[src/rtl/rr_bus_arbiter.sv]
// Round-robin arbiter for three masters in front of a two-slave write interconnect.
// It issues one packet at a time to the selected slave, with a timeout abort.
module rr_bus_arbiter #(
  parameter int TIMEOUT = 15,
  parameter int CNT_W   = 4
) (
  input  logic       clk,
  input  logic       rst_n,
  input  logic [2:0] req_valid,
  input  logic [6:0] req_data_1,
  input  logic [6:0] req_data_2,
  input  logic [6:0] req_data_3,
  input  logic       ready_slave1,
  input  logic       ready_slave2,
  output logic [2:0] req_ready,
  output logic       valid_slave1,
  output logic       valid_slave2,
  output logic [2:0] addr_out,
  output logic [2:0] value_out,
  output logic [2:0] done,
  output logic [2:0] err,
  output logic       busy
);

  typedef enum logic {S_IDLE, S_ISSUE} state_t;

  localparam logic [CNT_W-1:0] LP_CNT_LAST = CNT_W'(TIMEOUT - 1);

  state_t           r_state;
  logic [1:0]       r_last;
  logic [2:0]       r_owner;
  logic [CNT_W-1:0] r_cnt;
  logic [2:0]       r_req_ready;
  logic             r_valid1;
  logic             r_valid2;
  logic [2:0]       r_addr;
  logic [2:0]       r_value;
  logic [2:0]       r_done;
  logic [2:0]       r_err;
  logic             r_busy;

  logic [2:0] w_gnt_oh;
  logic [1:0] w_gnt;
  logic [6:0] w_pkt;
  logic       w_hs;

  // Search starts just after the last granted master and ends on it.
  always_comb begin
    w_gnt_oh = 3'b000;
    unique case (r_last)
      2'd1: begin
        if      (req_valid[1]) w_gnt_oh = 3'b010;
        else if (req_valid[2]) w_gnt_oh = 3'b100;
        else if (req_valid[0]) w_gnt_oh = 3'b001;
      end
      2'd2: begin
        if      (req_valid[2]) w_gnt_oh = 3'b100;
        else if (req_valid[0]) w_gnt_oh = 3'b001;
        else if (req_valid[1]) w_gnt_oh = 3'b010;
      end
      default: begin
        if      (req_valid[0]) w_gnt_oh = 3'b001;
        else if (req_valid[1]) w_gnt_oh = 3'b010;
        else if (req_valid[2]) w_gnt_oh = 3'b100;
      end
    endcase
  end

  always_comb begin
    w_gnt = 2'd3;
    w_pkt = req_data_3;
    if (w_gnt_oh[0]) begin
      w_gnt = 2'd1;
      w_pkt = req_data_1;
    end else if (w_gnt_oh[1]) begin
      w_gnt = 2'd2;
      w_pkt = req_data_2;
    end
  end

  assign w_hs = (r_valid1 & ready_slave1) | (r_valid2 & ready_slave2);

  always_ff @(posedge clk or negedge rst_n) begin
    if (!rst_n) begin
      r_state     <= S_IDLE;
      r_last      <= 2'd3;
      r_owner     <= 3'b000;
      r_cnt       <= '0;
      r_req_ready <= 3'b000;
      r_valid1    <= 1'b0;
      r_valid2    <= 1'b0;
      r_addr      <= 3'd0;
      r_value     <= 3'd0;
      r_done      <= 3'b000;
      r_err       <= 3'b000;
      r_busy      <= 1'b0;
    end else begin
      r_req_ready <= 3'b000;
      r_done      <= 3'b000;
      r_err       <= 3'b000;
      case (r_state)
        S_IDLE: begin
          if (|req_valid) begin
            r_state     <= S_ISSUE;
            r_last      <= w_gnt;
            r_owner     <= w_gnt_oh;
            r_req_ready <= w_gnt_oh;
            r_addr      <= w_pkt[5:3];
            r_value     <= w_pkt[2:0];
            r_valid1    <= ~w_pkt[6];
            r_valid2    <= w_pkt[6];
            r_busy      <= 1'b1;
            r_cnt       <= '0;
          end
        end
        S_ISSUE: begin
          // Handshake is tested first so it wins over a coincident timeout.
          if (w_hs) begin
            r_state  <= S_IDLE;
            r_valid1 <= 1'b0;
            r_valid2 <= 1'b0;
            r_busy   <= 1'b0;
            r_done   <= r_owner;
          end else if (r_cnt == LP_CNT_LAST) begin
            r_state  <= S_IDLE;
            r_valid1 <= 1'b0;
            r_valid2 <= 1'b0;
            r_busy   <= 1'b0;
            r_err    <= r_owner;
          end else begin
            r_cnt <= r_cnt + 1'b1;
          end
        end
        default: r_state <= S_IDLE;
      endcase
    end
  end

  assign req_ready    = r_req_ready;
  assign valid_slave1 = r_valid1;
  assign valid_slave2 = r_valid2;
  assign addr_out     = r_addr;
  assign value_out    = r_value;
  assign done         = r_done;
  assign err          = r_err;
  assign busy         = r_busy;

endmodule

[config.mk]
export PLATFORM = asap7
export DESIGN_NAME = rr_bus_arbiter
export DESIGN_NICKNAME = d
export VERILOG_FILES = /design/src/rtl/rr_bus_arbiter.sv
export SDC_FILE = /design/constraint.sdc
export NUM_CORES = 1
export LEC_CHECK = 0
export ABC_CLOCK_PERIOD_IN_PS = 230
export BUFFER_PORTS_ARGS = -buffer_cell BUFx2_ASAP7_75t_R
export CELL_PAD_IN_SITES_DETAIL_PLACEMENT = 2
export CELL_PAD_IN_SITES_GLOBAL_PLACEMENT = 2
export CORE_ASPECT_RATIO = 0.8
export CORE_MARGIN = 1.2
export CORE_UTILIZATION = 35
export CORNER = BC
export CTS_BUF_LIST = BUFx8_ASAP7_75t_R
export DETAILED_ROUTE_END_ITERATION = 12
export GPL_TIMING_DRIVEN = 0
export PLACE_DENSITY_LB_ADDON = 0.1
export SYNTH_ARGS = -nofsm -noshare
export SYNTH_HDL_FRONTEND = slang
export SYNTH_SLANG_ARGS = --single-unit
[constraint.sdc]
# times in ps, capacitances in fF
create_clock -name clk -period 230 [get_ports clk]
set_clock_uncertainty 20 [all_clocks]
set_input_delay 11.5 -clock clk [delete_from_list [all_inputs] [get_ports clk]]
set_output_delay 11.5 -clock clk [all_outputs]
set_load 5 [all_outputs]
# Yosys cells after proc, flatten, opt, wreduce, memory -nomap -nowiden
# Cells that the tools add are included.
classes:
  n_addsub: 1
  n_eq_ne: 7
  muxes: 37
  n_bitwise: 5
  n_reduce_logical: 4
ops:
  columns: ["operator", "n"]
  rows:
  - ["2-to-1 mux 3 bit", 13]
  - ["2-to-1 mux 7 bit", 2]
  - ["2-to-1 mux 4 bit", 3]
  - ["2-to-1 mux 1 bit", 10]
  - ["case mux 1 bit (2 select lines)", 4]
  - ["case mux 4 bit (2 select lines)", 1]
  - ["2-to-1 mux 2 bit", 3]
  - ["!= test 2 bit (second input constant)", 3]
  - ["case mux 3 bit (2 select lines)", 1]
  - ["adder 4 x 1 -> 4 bit (second input constant)", 1]
  - ["== test 4 bit (second input constant)", 1]
  - ["AND reduction 2 bit", 2]
  - ["!= test 3 x 1 -> 1 bit (second input constant)", 1]
  - ["AND reduction 3 bit", 1]
  - ["OR reduction 3 bit", 1]
  - ["AND 1 bit", 2]
  - ["== test 2 x 1 -> 1 bit (second input constant)", 1]
  - ["== test 2 bit (second input constant)", 1]
  - ["inverter 1 bit", 2]
  - ["bitwise OR 1 bit", 1]
totals:
  regBits: 28
  in_bits: 28

# Depth between registers and ports, before layout
# Gate-level depths: netlist of run 1.
depth:
  word_depth: 9
  ltp_mapped: 7

# Worst setup path before layout of run 1
# Ideal clock, no wire load.
synth_path:
  kind: "register to register"
  startpoint: "reg r_last[0]"
  endpoint: "reg r_addr[1], in the netlist addr_out[1]"
  setup_ps: 14.8
  t_arrival_ps: 160.7
  required_ps: 195.2
  path_slack_ps: 34.4
  path_stages_with_launch: 8
  path_buffers: 2
  cell_sequence: "DFFASRHQNx1 -> BUFx6f -> AO21x1 -> AOI221x1 -> BUFx6f -> NAND2x1 -> OA211x2 -> NOR2x1"
synth_between:
  elab_chain_cells: 4
  elab_cells_between_ends: 5
  classes_between: "eq/ne (2); mux (3)"
synth_rtl:
  columns: ["item", "line_no", "source"]
  rows:
  - ["from (decl)", "30", "logic [1:0] r_last;"]
  - ["from (signal assigned)", "105", "r_last <= w_gnt;"]
  - ["== test 2 bit / == test 2 x 1 -> 1 bit (equally long branches)", "50", "unique case (r_last)"]
  - ["case mux 3 bit (2 select lines) (*)", "50", null]
  - ["2-to-1 mux 7 bit", "75", "end else if (w_gnt_oh[1]) begin"]
  - ["2-to-1 mux 7 bit (*)", "72", "if (w_gnt_oh[0]) begin"]
  - ["to (signal assigned)", "108", "r_addr <= w_pkt[5:3];"]
  - ["to (decl)", "36", "logic [2:0] r_addr;"]
# Mark *: on every way between the ends. The rest lies on a longest branch, timed or not.
# A chain may end at the register's enable or synchronous reset.

# Final worst setup path of run 1
layout_path:
  startpoint: "reg r_last[1]"
  endpoint: "reg r_valid2, in the netlist valid_slave2"
layout_between:
  elab_chain_cells: 6
  elab_cells_between_ends: 7
  classes_between: "eq/ne (2); mux (5)"
layout_rtl:
  columns: ["item", "line_no", "source"]
  rows:
  - ["== test 2 bit / == test 2 x 1 -> 1 bit (equally long branches)", "50", null]
  - ["case mux 3 bit (2 select lines) (*)", "50", null]
  - ["2-to-1 mux 7 bit", "75", null]
  - ["2-to-1 mux 7 bit (*)", "72", null]
  - ["2-to-1 mux 1 bit (*)", "103", "if (|req_valid) begin"]
  - ["case mux 1 bit (2 select lines) (*)", "101", "case (r_state)"]
  - ["to (signal assigned)", "111", "r_valid2 <= w_pkt[6];"]
  - ["to (decl)", "35", "logic r_valid2;"]
# Mark *: on every way between the ends. The rest lies on a longest branch, timed or not. The select of a mux whose other input is x is not followed.

==> flow_summary.toml, run 1 <==
[cts]
clockBufferDepth = 2
insertion_delay_ps = 36
cts_resized = 0
clock_sinks = 28
clkSlewWorstSetupHoldPaths_ps = 15
cts_tree = "built"
clk_root_buffer_cell = "BUFx8"
cts_inserted_buffers = 3
htree_levels = 1

[yosys]
synthFlopType = "DFFASRHQNx1"
seq_area_frac_synth = 0.489
async_reset_ff_frac = 1.00
synth-seq-cells = 28
avgSynthCellArea_um2 = 0.140
netlist_area_um2 = 21.7
synth.distinct_cells = 26
yosys_warnings = 1
syn-instance-count = 155

[setup_path]
crit_type = "flip-flop to flip-flop"
crit_path_start_kind = "flip-flop"
critPathRequiredTime_ps = 243
end_kind = "flip-flop"
rrSetupSlack_ps = 8
crit_arrival_ps = 236
critPathMaxFanout = 4

[floorplan]
die_h_um = 9.44
rows = 25
io_pins = 46
dieArea_um2 = 106
initial_core_util = 0.368
die_w_um = 11.2
core_region_area_um2 = 59.0

[power_and_ir_drop]
power_density_mw_per_mm2 = 30600
p_sw_mw = 0.409
p_seq_frac = 0.311
total_power_mw = 0.986
p_leak_nw = 15.1
internal_power_mw = 0.577
p_sw_frac = 0.415
comb_power_share = 0.566
irDropWorstVdd_mv = 6.73
p_clk_frac = 0.124

[sta]
finalMaxSlewViolations = 0
max_freq_mhz = 4500
rsz0062_at_grt = "false"
finalCriticalPeriod_ps = 222
hold_viol = 0
tns_ps = 0
setup_viol_count_final = 0
timing.final.crit_share = 0.966
tightest_slew_ps = 99.7
relSlewSlack = 0.688

[finish]
n_fill_cell = 440
multiInputGateArea_um2 = 8.84
regArea_um2 = 10.6
final_nets = 314
final_layout_size_suffix_gt1_frac = 0.467
area.growth.synth_to_final_pct = 48.3
antennaDiodeCount = 0

[route]
dr.pass1.iters = 2
wire_per_inst_um = 1.92
vias_per_cell = 5.84
drc = 0
via_count = 1957
postRouteAntennaNets = 0
initialDrtViolationCount = 56
routed_wl_um = 644

[global_routing]
grt_use_total = 0.0754
overflow = 0
grt_max_degree = 29
grt_pass1_wl_mm = 1.01
first_global_vias = 2068

[placement]
port_buffers = 45
finalWeightedCongestion = 0.524
hpwl_um = 430

[run_status]
status = "finished clean"

[worst_hold_path]
hp-class = "input port to flip-flop"

[job]
drv_cap = 0
[cell families (layout without fill, tap and decap cells)]
logic type      after synthesis  count (layout)  share of synthesized area
buf+inv                      42             145                      0.102
other cells                   1              28                    0.00201
simple gates                 38              38                      0.161
xor+xnor                      1               1                    0.00739
flops                        28              28                      0.489
compound gates               45              45                      0.238
[worst max-delay path, cell delays in order, from the launching register on]
cell	delay, ps
DFFASRHQNx1	54
INVx1	24
AOI221x1	25
BUFx3	22
AND2x4	15
AO21x1	15
AO222x2	29
BUFx2	14
[stage by stage]
step,instances,hold WS [ps],utilization,worst slack [ps],cell area [um2]
after global routing,335,1.49,0.545,0.503,32.2
after floorplan,182,-34.3,-,34.4,22.9
after CTS,333,0.848,0.542,6.35,32.0
after global placement,277,9.71,0.468,25.4,27.6
final,335,0.605,0.545,7.71,32.2
after detailed placement,277,9.57,0.468,23.0,27.6
[power by group through the flow]
stage          clock (mW)  combinational (mW)  sequential, mW
2_1_floorplan           0               0.406           0.302
6_report            0.122               0.558           0.306
3_3_place_gp            0               0.496           0.307
3_5_place_dp            0               0.506           0.309
4_1_cts             0.125               0.549           0.305
5_1_grt             0.130               0.585           0.310
[metal layers]
layer	up-vias	routed length [um]	global-route usage
M6	0	0	0
M2	1084	239	0.151
M7	-	0	0
M5	0	31	0.0232
M3	101	327	0.166
M4	33	44	0.0233
M1	739	-	-
[path summary, 6_finish.rpt]
| path | endpoint | cells after the start | from |
|---|---|---|---|
| min in group asynchronous | done[1]$_DFF_PN0_ | 4 | rst_n |
| min | req_ready[0]$_DFF_PN0_ | 4 | req_valid[0] |
| max in group asynchronous | r_last[1]$_DFFE_PN1P_ | 4 | rst_n |
| max reg2reg | valid_slave2$_DFFE_PN0P_ | 7 | r_last[1]$_DFFE_PN1P_ |
| max | valid_slave2$_DFFE_PN0P_ | 7 | r_last[1]$_DFFE_PN1P_ |
| min reg2reg | err[1]$_DFF_PN0_ | 1 | r_owner[1]$_DFFE_PN0P_ |
[layout make-up]
cell class              count  area share
flip-flops and latches     28       0.330
multi-input cells          84       0.274
repair buffers             99       0.225
inverters                  37      0.0503
well taps                  50      0.0453
tie cells                  28      0.0380
plain buffers               5      0.0186
clock buffers               3      0.0163
clock inverters             1     0.00226
[timing repair]
item | in CTS | in global routing
setup buffers | 0 | 2
endpoints found under the hold margin | 44 | 0
setup endpoints to repair | 0 | 2
hold buffers | 52 | 0
[placed cells by master, fill, tap and decap left out, types with 3 or more instances in the layout]
| master | n |
|---|---|
| AND3x1 | 6 |
| AO21x1 | 13 |
| AO22x1 | 3 |
| AOI21x1 | 6 |
| BUFx2 | 98 |
| BUFx8 | 3 |
| DFFASRHQNx1 | 28 |
| INVx1 | 37 |
| NAND2x1 | 12 |
| NOR2x1 | 8 |
| OA211x2 | 11 |
| OA21x2 | 4 |
| OAI21x1 | 3 |
| TIEHIx1 | 28 |
[cell usage after synthesis (2+ instances only)]
| master | count | area share |
|---|---|---|
| BUFx4f | 2 | 0.011 |
| AND3x1 | 6 | 0.024 |
| INVx1 | 37 | 0.075 |
| BUFx6f | 2 | 0.013 |
| OR3x1 | 2 | 0.0081 |
| NAND2x1 | 12 | 0.048 |
| AO22x1 | 3 | 0.018 |
| AND2x2 | 2 | 0.0081 |
| AND2x4 | 2 | 0.013 |
| OR4x1 | 2 | 0.0094 |
| AO222x2 | 2 | 0.016 |
| OA211x2 | 11 | 0.059 |
| OA21x2 | 4 | 0.019 |
| AOI21x1 | 6 | 0.032 |
| NOR2x1 | 8 | 0.032 |
| DFFASRHQNx1 | 28 | 0.49 |
| AO21x1 | 13 | 0.052 |
| OAI21x1 | 3 | 0.016 |
| OR2x2 | 2 | 0.0081 |
| AOI221x1 | 2 | 0.019 |
[registers in the layout, indices dropped and copies added, names as in the netlist]
signal        flops
value_out         3
addr_out          3
valid_slave1      1
r_state           1
busy              1
r_owner           3
err               3
done              3
r_cnt             4
valid_slave2      1
r_last            2
req_ready         3
No activity file was read; power rests on OpenSTA's default activity.
==> run 2, diff against run 1 <==
--- a/config.mk
+++ b/config.mk
@@ -9,2 +9,3 @@
 export BUFFER_PORTS_ARGS = -buffer_cell BUFx2_ASAP7_75t_R
+export CAP_MARGIN = 0
 export CELL_PAD_IN_SITES_DETAIL_PLACEMENT = 2
==> constraint.sdc (replaced) <==
# times in ps, capacitances in fF
create_clock -name clk -period 230 [get_ports clk]
set_clock_uncertainty 20 [all_clocks]
set_input_delay 23 -clock clk [delete_from_list [all_inputs] [get_ports clk]]
set_output_delay 23 -clock clk [all_outputs]
set_load 5 [all_outputs]
==> run 2 against run 1 <==
  * Sequential power hardly changed
  * Maximum frequency is 1.1% higher
  * Design area is 6.0% lower
  * Setup slack better by 2.4 ps
  * Cell count is 7.8% lower
  * Flip-flop and latch count stayed put
  * Combinational power is 5.9% lower
  * Worst hold slack worse by 0.42 ps
  * Register-to-register slack better by 2 ps
  * Wire length is 13% lower
  * Largest power group unchanged
==> flow_summary.toml, run 2 (synthesis gave the netlist of run 1 again) <==
[run_status]
status = "finished clean"

[global_routing]
grt_pass1_wl_um = 898
grt_max_degree = 27
first_global_vias = 1899
overflow = 0
grt_use_total = 0.0675

[sta]
finalCriticalPeriod_ps = 220
setup_viol_count_final = 0
rsz0062_at_grt = "false"
holdWs_ps = 0.181
finalMaxSlewViolations = 0
tns_ps = 0
timing.final.crit_share = 0.956
setup_slack_ps = 10.1
hold_viol = 0
relSlewSlack = 0.720
tightest_slew_ps = 89.8
max_freq_mhz = 4550

[cts]
insertion_delay_ps = 36
cts_inserted_buffers = 3
cts_tree = "built"
clk_root_buffer_cell = "BUFx8"
clkSlewWorstSetupHoldPaths_ps = 15
clock_sinks = 28
clockBufferDepth = 2
htree_levels = 1

[floorplan]
io_pins = 46
rows = 25
dieArea_um2 = 106
die_h_um = 9.44
initial_core_util = 0.368
core_region_area_um2 = 59.0
die_w_um = 11.2

[route]
dr.pass1.iters = 2
via_count = 1808
drc = 0
routed_wl_um = 560
vias_per_cell = 5.85
wire_per_inst_um = 1.81
initialDrtViolationCount = 37
postRouteAntennaNets = 0

[finish]
fin_area_um2 = 30.3
fin_cells = 309
fin_util = 0.513
mostFrequentLayoutCells = "BUFx2 (74), INVx1 (37), DFFASRHQNx1 (28), TIEHIx1 (28), AO21x1 (13)"
largest_reg_flops = 4
largest_register = "r_cnt"
multiInputGateArea_um2 = 8.84
final_layout_size_suffix_gt1_frac = 0.413
antennaDiodeCount = 0
final_common_cell = "BUFx2"
final_nets = 288
n_fill_cell = 420
area.growth.synth_to_final_pct = 39.4
regArea_um2 = 10.6

[placement]
finalWeightedCongestion = 0.524
hpwl_um = 430
dp.cells = 277
placement.cell_area_um2 = 27.6
pre_cts_slack_ps = 23.0
port_buffers = 45

[setup_path]
crit_path_start_kind = "flip-flop"
end_kind = "flip-flop"
crit_type = "flip-flop to flip-flop"
rr_worst_depth = 8
worstReg2RegEnd = "value_out[1]$_DFFE_PN0P_"
timing.rr.start = "r_last[0]$_DFFE_PN1P_"
crit_arrival_ps = 223
critPathMaxFanout = 10
rrSetupSlack_ps = 10
endpoint = "value_out[1]$_DFFE_PN0P_"
startpoint = "r_last[0]$_DFFE_PN1P_"
critPathRequiredTime_ps = 233

[power_and_ir_drop]
p_leak_nw = 13.9
total_power_mw = 0.951
irDropWorstVdd_mv = 6.75
power_density_mw_per_mm2 = 31400

[job]
drv_cap = 0

[worst_hold_path]
hp-class = "input port to flip-flop"
## run 2: changes by cell type in the layout (fill, tap and decap cells not counted)
cell and delta:
BUFx2 -24, BUFx3 -2
## run 2: worst max-delay path, stage by stage, from the launching register on
cell,delay [ps]
DFFASRHQNx1,43
BUFx6f,18
AO21x1,17
AOI221x1,29
BUFx6f,25
NAND2x1,7
OA211x2,27
BUFx2,14
NOR2x1,6
## run 2: worst min path at each step
stage | startpoint | end | slack [ps] | cells past startpoint
finish | ready_slave1 | done[0]$_DFF_PN0_ | 0.2 | 3
global route | ready_slave1 | done[1]$_DFF_PN0_ | 0.8 | 3
CTS | ready_slave1 | done[1]$_DFF_PN0_ | 0.05 | 3
detailed placement | r_owner[1]$_DFFE_PN0P_ | err[1]$_DFF_PN0_ | 20 | 1
global placement | r_owner[2]$_DFFE_PN0P_ | err[2]$_DFF_PN0_ | 20 | 1
floorplan | rst_n | r_last[0]$_DFFE_PN1P_ | -23 | 0
## run 2: repair_timing
action	4_1_cts	5_1_grt
setup endpoints to repair	0	0
resized for setup	0	0
endpoints found under the hold margin	40	0
setup buffers	0	0
hold buffers	28	0
## run 2: final cells by class
cell class	count	area share
clock inverters	1	0.00241
multi-input cells	84	0.292
tie cells	28	0.0405
well taps	50	0.0482
inverters	37	0.0535
plain buffers	5	0.0197
flip-flops and latches	28	0.351
repair buffers	73	0.176
clock buffers	3	0.0173
## run 2: layer usage
metal | wire (um) | global-route usage | up-vias
M7 | 0 | 0 | -
M6 | 0 | 0 | 0
M5 | 29 | 0.0228 | 0
M4 | 35 | 0.0203 | 31
M3 | 281 | 0.144 | 85
M2 | 214 | 0.140 | 1005
M1 | - | - | 687
## run 2: power breakdown
part           switching [mW]  internal, mW  total (mW)
registers              0.0464         0.258       0.305
clock network          0.0595        0.0618       0.121
logic                   0.289         0.236       0.525
total                   0.395         0.556       0.951
==> run 3, diff against run 2 <==
Settings changed: CELL_PAD_IN_SITES_DETAIL_PLACEMENT 2 to 0, CELL_PAD_IN_SITES_GLOBAL_PLACEMENT 2 to 1, CORE_UTILIZATION 35 to 43, GPL_ROUTABILITY_DRIVEN set to 1, HOLD_SLACK_MARGIN set to 10.0.
==> run 3 against run 2 <==
  * Die area down 14%
  * Design area increased by 5.3%
  * Non-clock buffer count rose by 24
  * Clock-buffer cell count is the same
  * Worst hold slack better by 10 ps
==> flow_summary.toml, run 3 (synthesis gave the netlist of run 1 again) <==
[worst_hold_path]
holdPathStages = 5
hold_end = "value_out[0]$_DFFE_PN0P_"
hp-class = "input port to flip-flop"
hp-start = "req_data_1[0]"

[global_routing]
grt_use_total = 0.0658
grt_pass1_wl_um = 787
grt-busiest-layer = "M3"
overflow = 0
globalRoutem3Util = 0.140
grt_max_degree = 29
use_m4 = 0.0219
first_global_vias = 1899
use_m2 = 0.133

[setup_path]
path_buf_inv = 4
cpLargestDelayFamily = "buffers and inverters"
slowest_delay_ps = 43
crit_path_start_kind = "flip-flop"
end_kind = "flip-flop"
startpoint = "r_last[0]$_DFFE_PN1P_"
rr_worst_depth = 9
critical_path.most_common_cell = "BUFx6f"
cp.depth = 9
crit_chain = "BUFx6f -> AO21x1 -> AOI221x1 -> BUFx3 -> BUFx6f -> NAND2x1 -> OA211x2 -> BUFx2 -> NOR2x1"
critPathMaxFanout = 10
crit_type = "flip-flop to flip-flop"
worstReg2RegEnd = "addr_out[1]$_DFFE_PN0P_"
timing.rr.start = "r_last[0]$_DFFE_PN1P_"
rrSetupSlack_ps = 7
critPathRequiredTime_ps = 233
crit_arrival_ps = 226
cp_slowest_cell = "DFFASRHQNx1"

[sta]
rsz0062_at_grt = "false"
finalMaxSlewViolations = 0
hold_viol = 0
max_freq_mhz = 4480
timing.final.crit_share = 0.969
tns_ps = 0
relSlewSlack = 0.683
setup_viol_count_final = 0
finalCriticalPeriod_ps = 223
tightest_slew_ps = 102

[route]
wl_m3_um = 232
postRouteAntennaNets = 0
initialDrtViolationCount = 22
drc = 0
m4_length_um = 45
wl_m2_um = 173
wire_per_inst_um = 1.46
dr.pass1.iters = 2
vias_per_cell = 5.77
routed_wl_um = 478
via_count = 1887

[floorplan]
dieArea_um2 = 90.6
core_region_area_um2 = 46.8
rows = 22
die_w_um = 10.3
die_h_um = 8.76
initial_core_util = 0.464
io_pins = 46

[placement]
port_buffers = 45
finalWeightedCongestion = 0.543
placement.cell_area_um2 = 27.5
hpwl_um = 353

[cts]
clock_sinks = 28
cts_resized = 0
cts_tree = "built"
htree_levels = 1
clkSlewWorstSetupHoldPaths_ps = 14
cts_inserted_buffers = 3
insertion_delay_ps = 36
clockBufferDepth = 2
clk_root_buffer_cell = "BUFx8"

[finish]
area.growth.synth_to_final_pct = 46.9
final_nets = 312
antennaDiodeCount = 0
mostFrequentLayoutCells = "BUFx2 (95), INVx1 (37), DFFASRHQNx1 (28), TIEHIx1 (28), AO21x1 (13)"
fin_area_um2 = 31.9
final_common_cell = "BUFx2"
largest_reg_flops = 4
largest_register = "r_cnt"
final_layout_size_suffix_gt1_frac = 0.463

[job]
drv_cap = 0

[power_and_ir_drop]
irDropWorstVdd_mv = 9.45
p_leak_nw = 15.1
power_density_mw_per_mm2 = 30400

[run_status]
status = "finished clean"
## run 3: changes by cell type in the layout (fill, tap and decap cells not counted), sizes merged
cell / before / now
BUF: 81 / 105
## run 3: how the worst max path moves through the flow
stage and endpoint:
2_1_floorplan addr_out[1]$_DFFE_PN0P_, 3_3_place_gp value_out[0]$_DFFE_PN0P_, 3_5_place_dp addr_out[1]$_DFFE_PN0P_, 4_1_cts addr_out[0]$_DFFE_PN0P_, 5_1_grt addr_out[1]$_DFFE_PN0P_, 6_report addr_out[1]$_DFFE_PN0P_
## run 3: power breakdown
part / switching [mW] / internal, mW
Sequential: 0.0450 / 0.259
Clock: 0.0582 / 0.0618
Combinational: 0.289 / 0.258
## run 3: area by class of cell
type | instances | area, um2
buffer | 5 | 0.598
clock buffer | 3 | 0.525
multi-input combinational | 84 | 8.84
sequential | 28 | 10.6
inverter | 37 | 1.62
timing repair buffer | 97 | 7.12
clock inverter | 1 | 0.0729
tap | 44 | 1.28
fill | 265 | 14.9
tie | 28 | 1.22
## run 3: routing by layer
metal | up-vias | share of wire
M4 | 29 | 0.094
M2 | 995 | 0.36
M3 | 128 | 0.49
M5 | 0 | 0.052
M6 | 0 | 0
M1 | 735 | -
M7 | - | 0
## run 3: per-stage QoR
stage | total power [mW] | utilization | std cells | setup WS, ps | hold slack [ps]
global placement | 0.800 | 0.586 | 271 | 25.9 | 19.8
global route | 1.01 | 0.681 | 327 | 2.00 | 10.5
CTS | 0.966 | 0.675 | 324 | 7.37 | 10.1
floorplan | 0.708 | - | 182 | 34.4 | -22.8
detailed placement | 0.806 | 0.586 | 271 | 23.0 | 19.4
finish | 0.970 | 0.681 | 327 | 7.03 | 10.6
## run 3: what timing repair did
item / 4_1_cts / 5_1_grt
hold buffers: 49 / 0
setup buffers: 0 / 3
endpoints found under the setup margin: 0 / 2
hold endpoints to repair: 43 / 0
## run 3: worst register-to-register path: cells and delay by family (launching register included)
kind	cells	stage delay (ps)
AND/OR/NAND/NOR	2	15
buffers and inverters	4	69
AO/OA/AOI/OAI	3	64
flip-flops	1	43
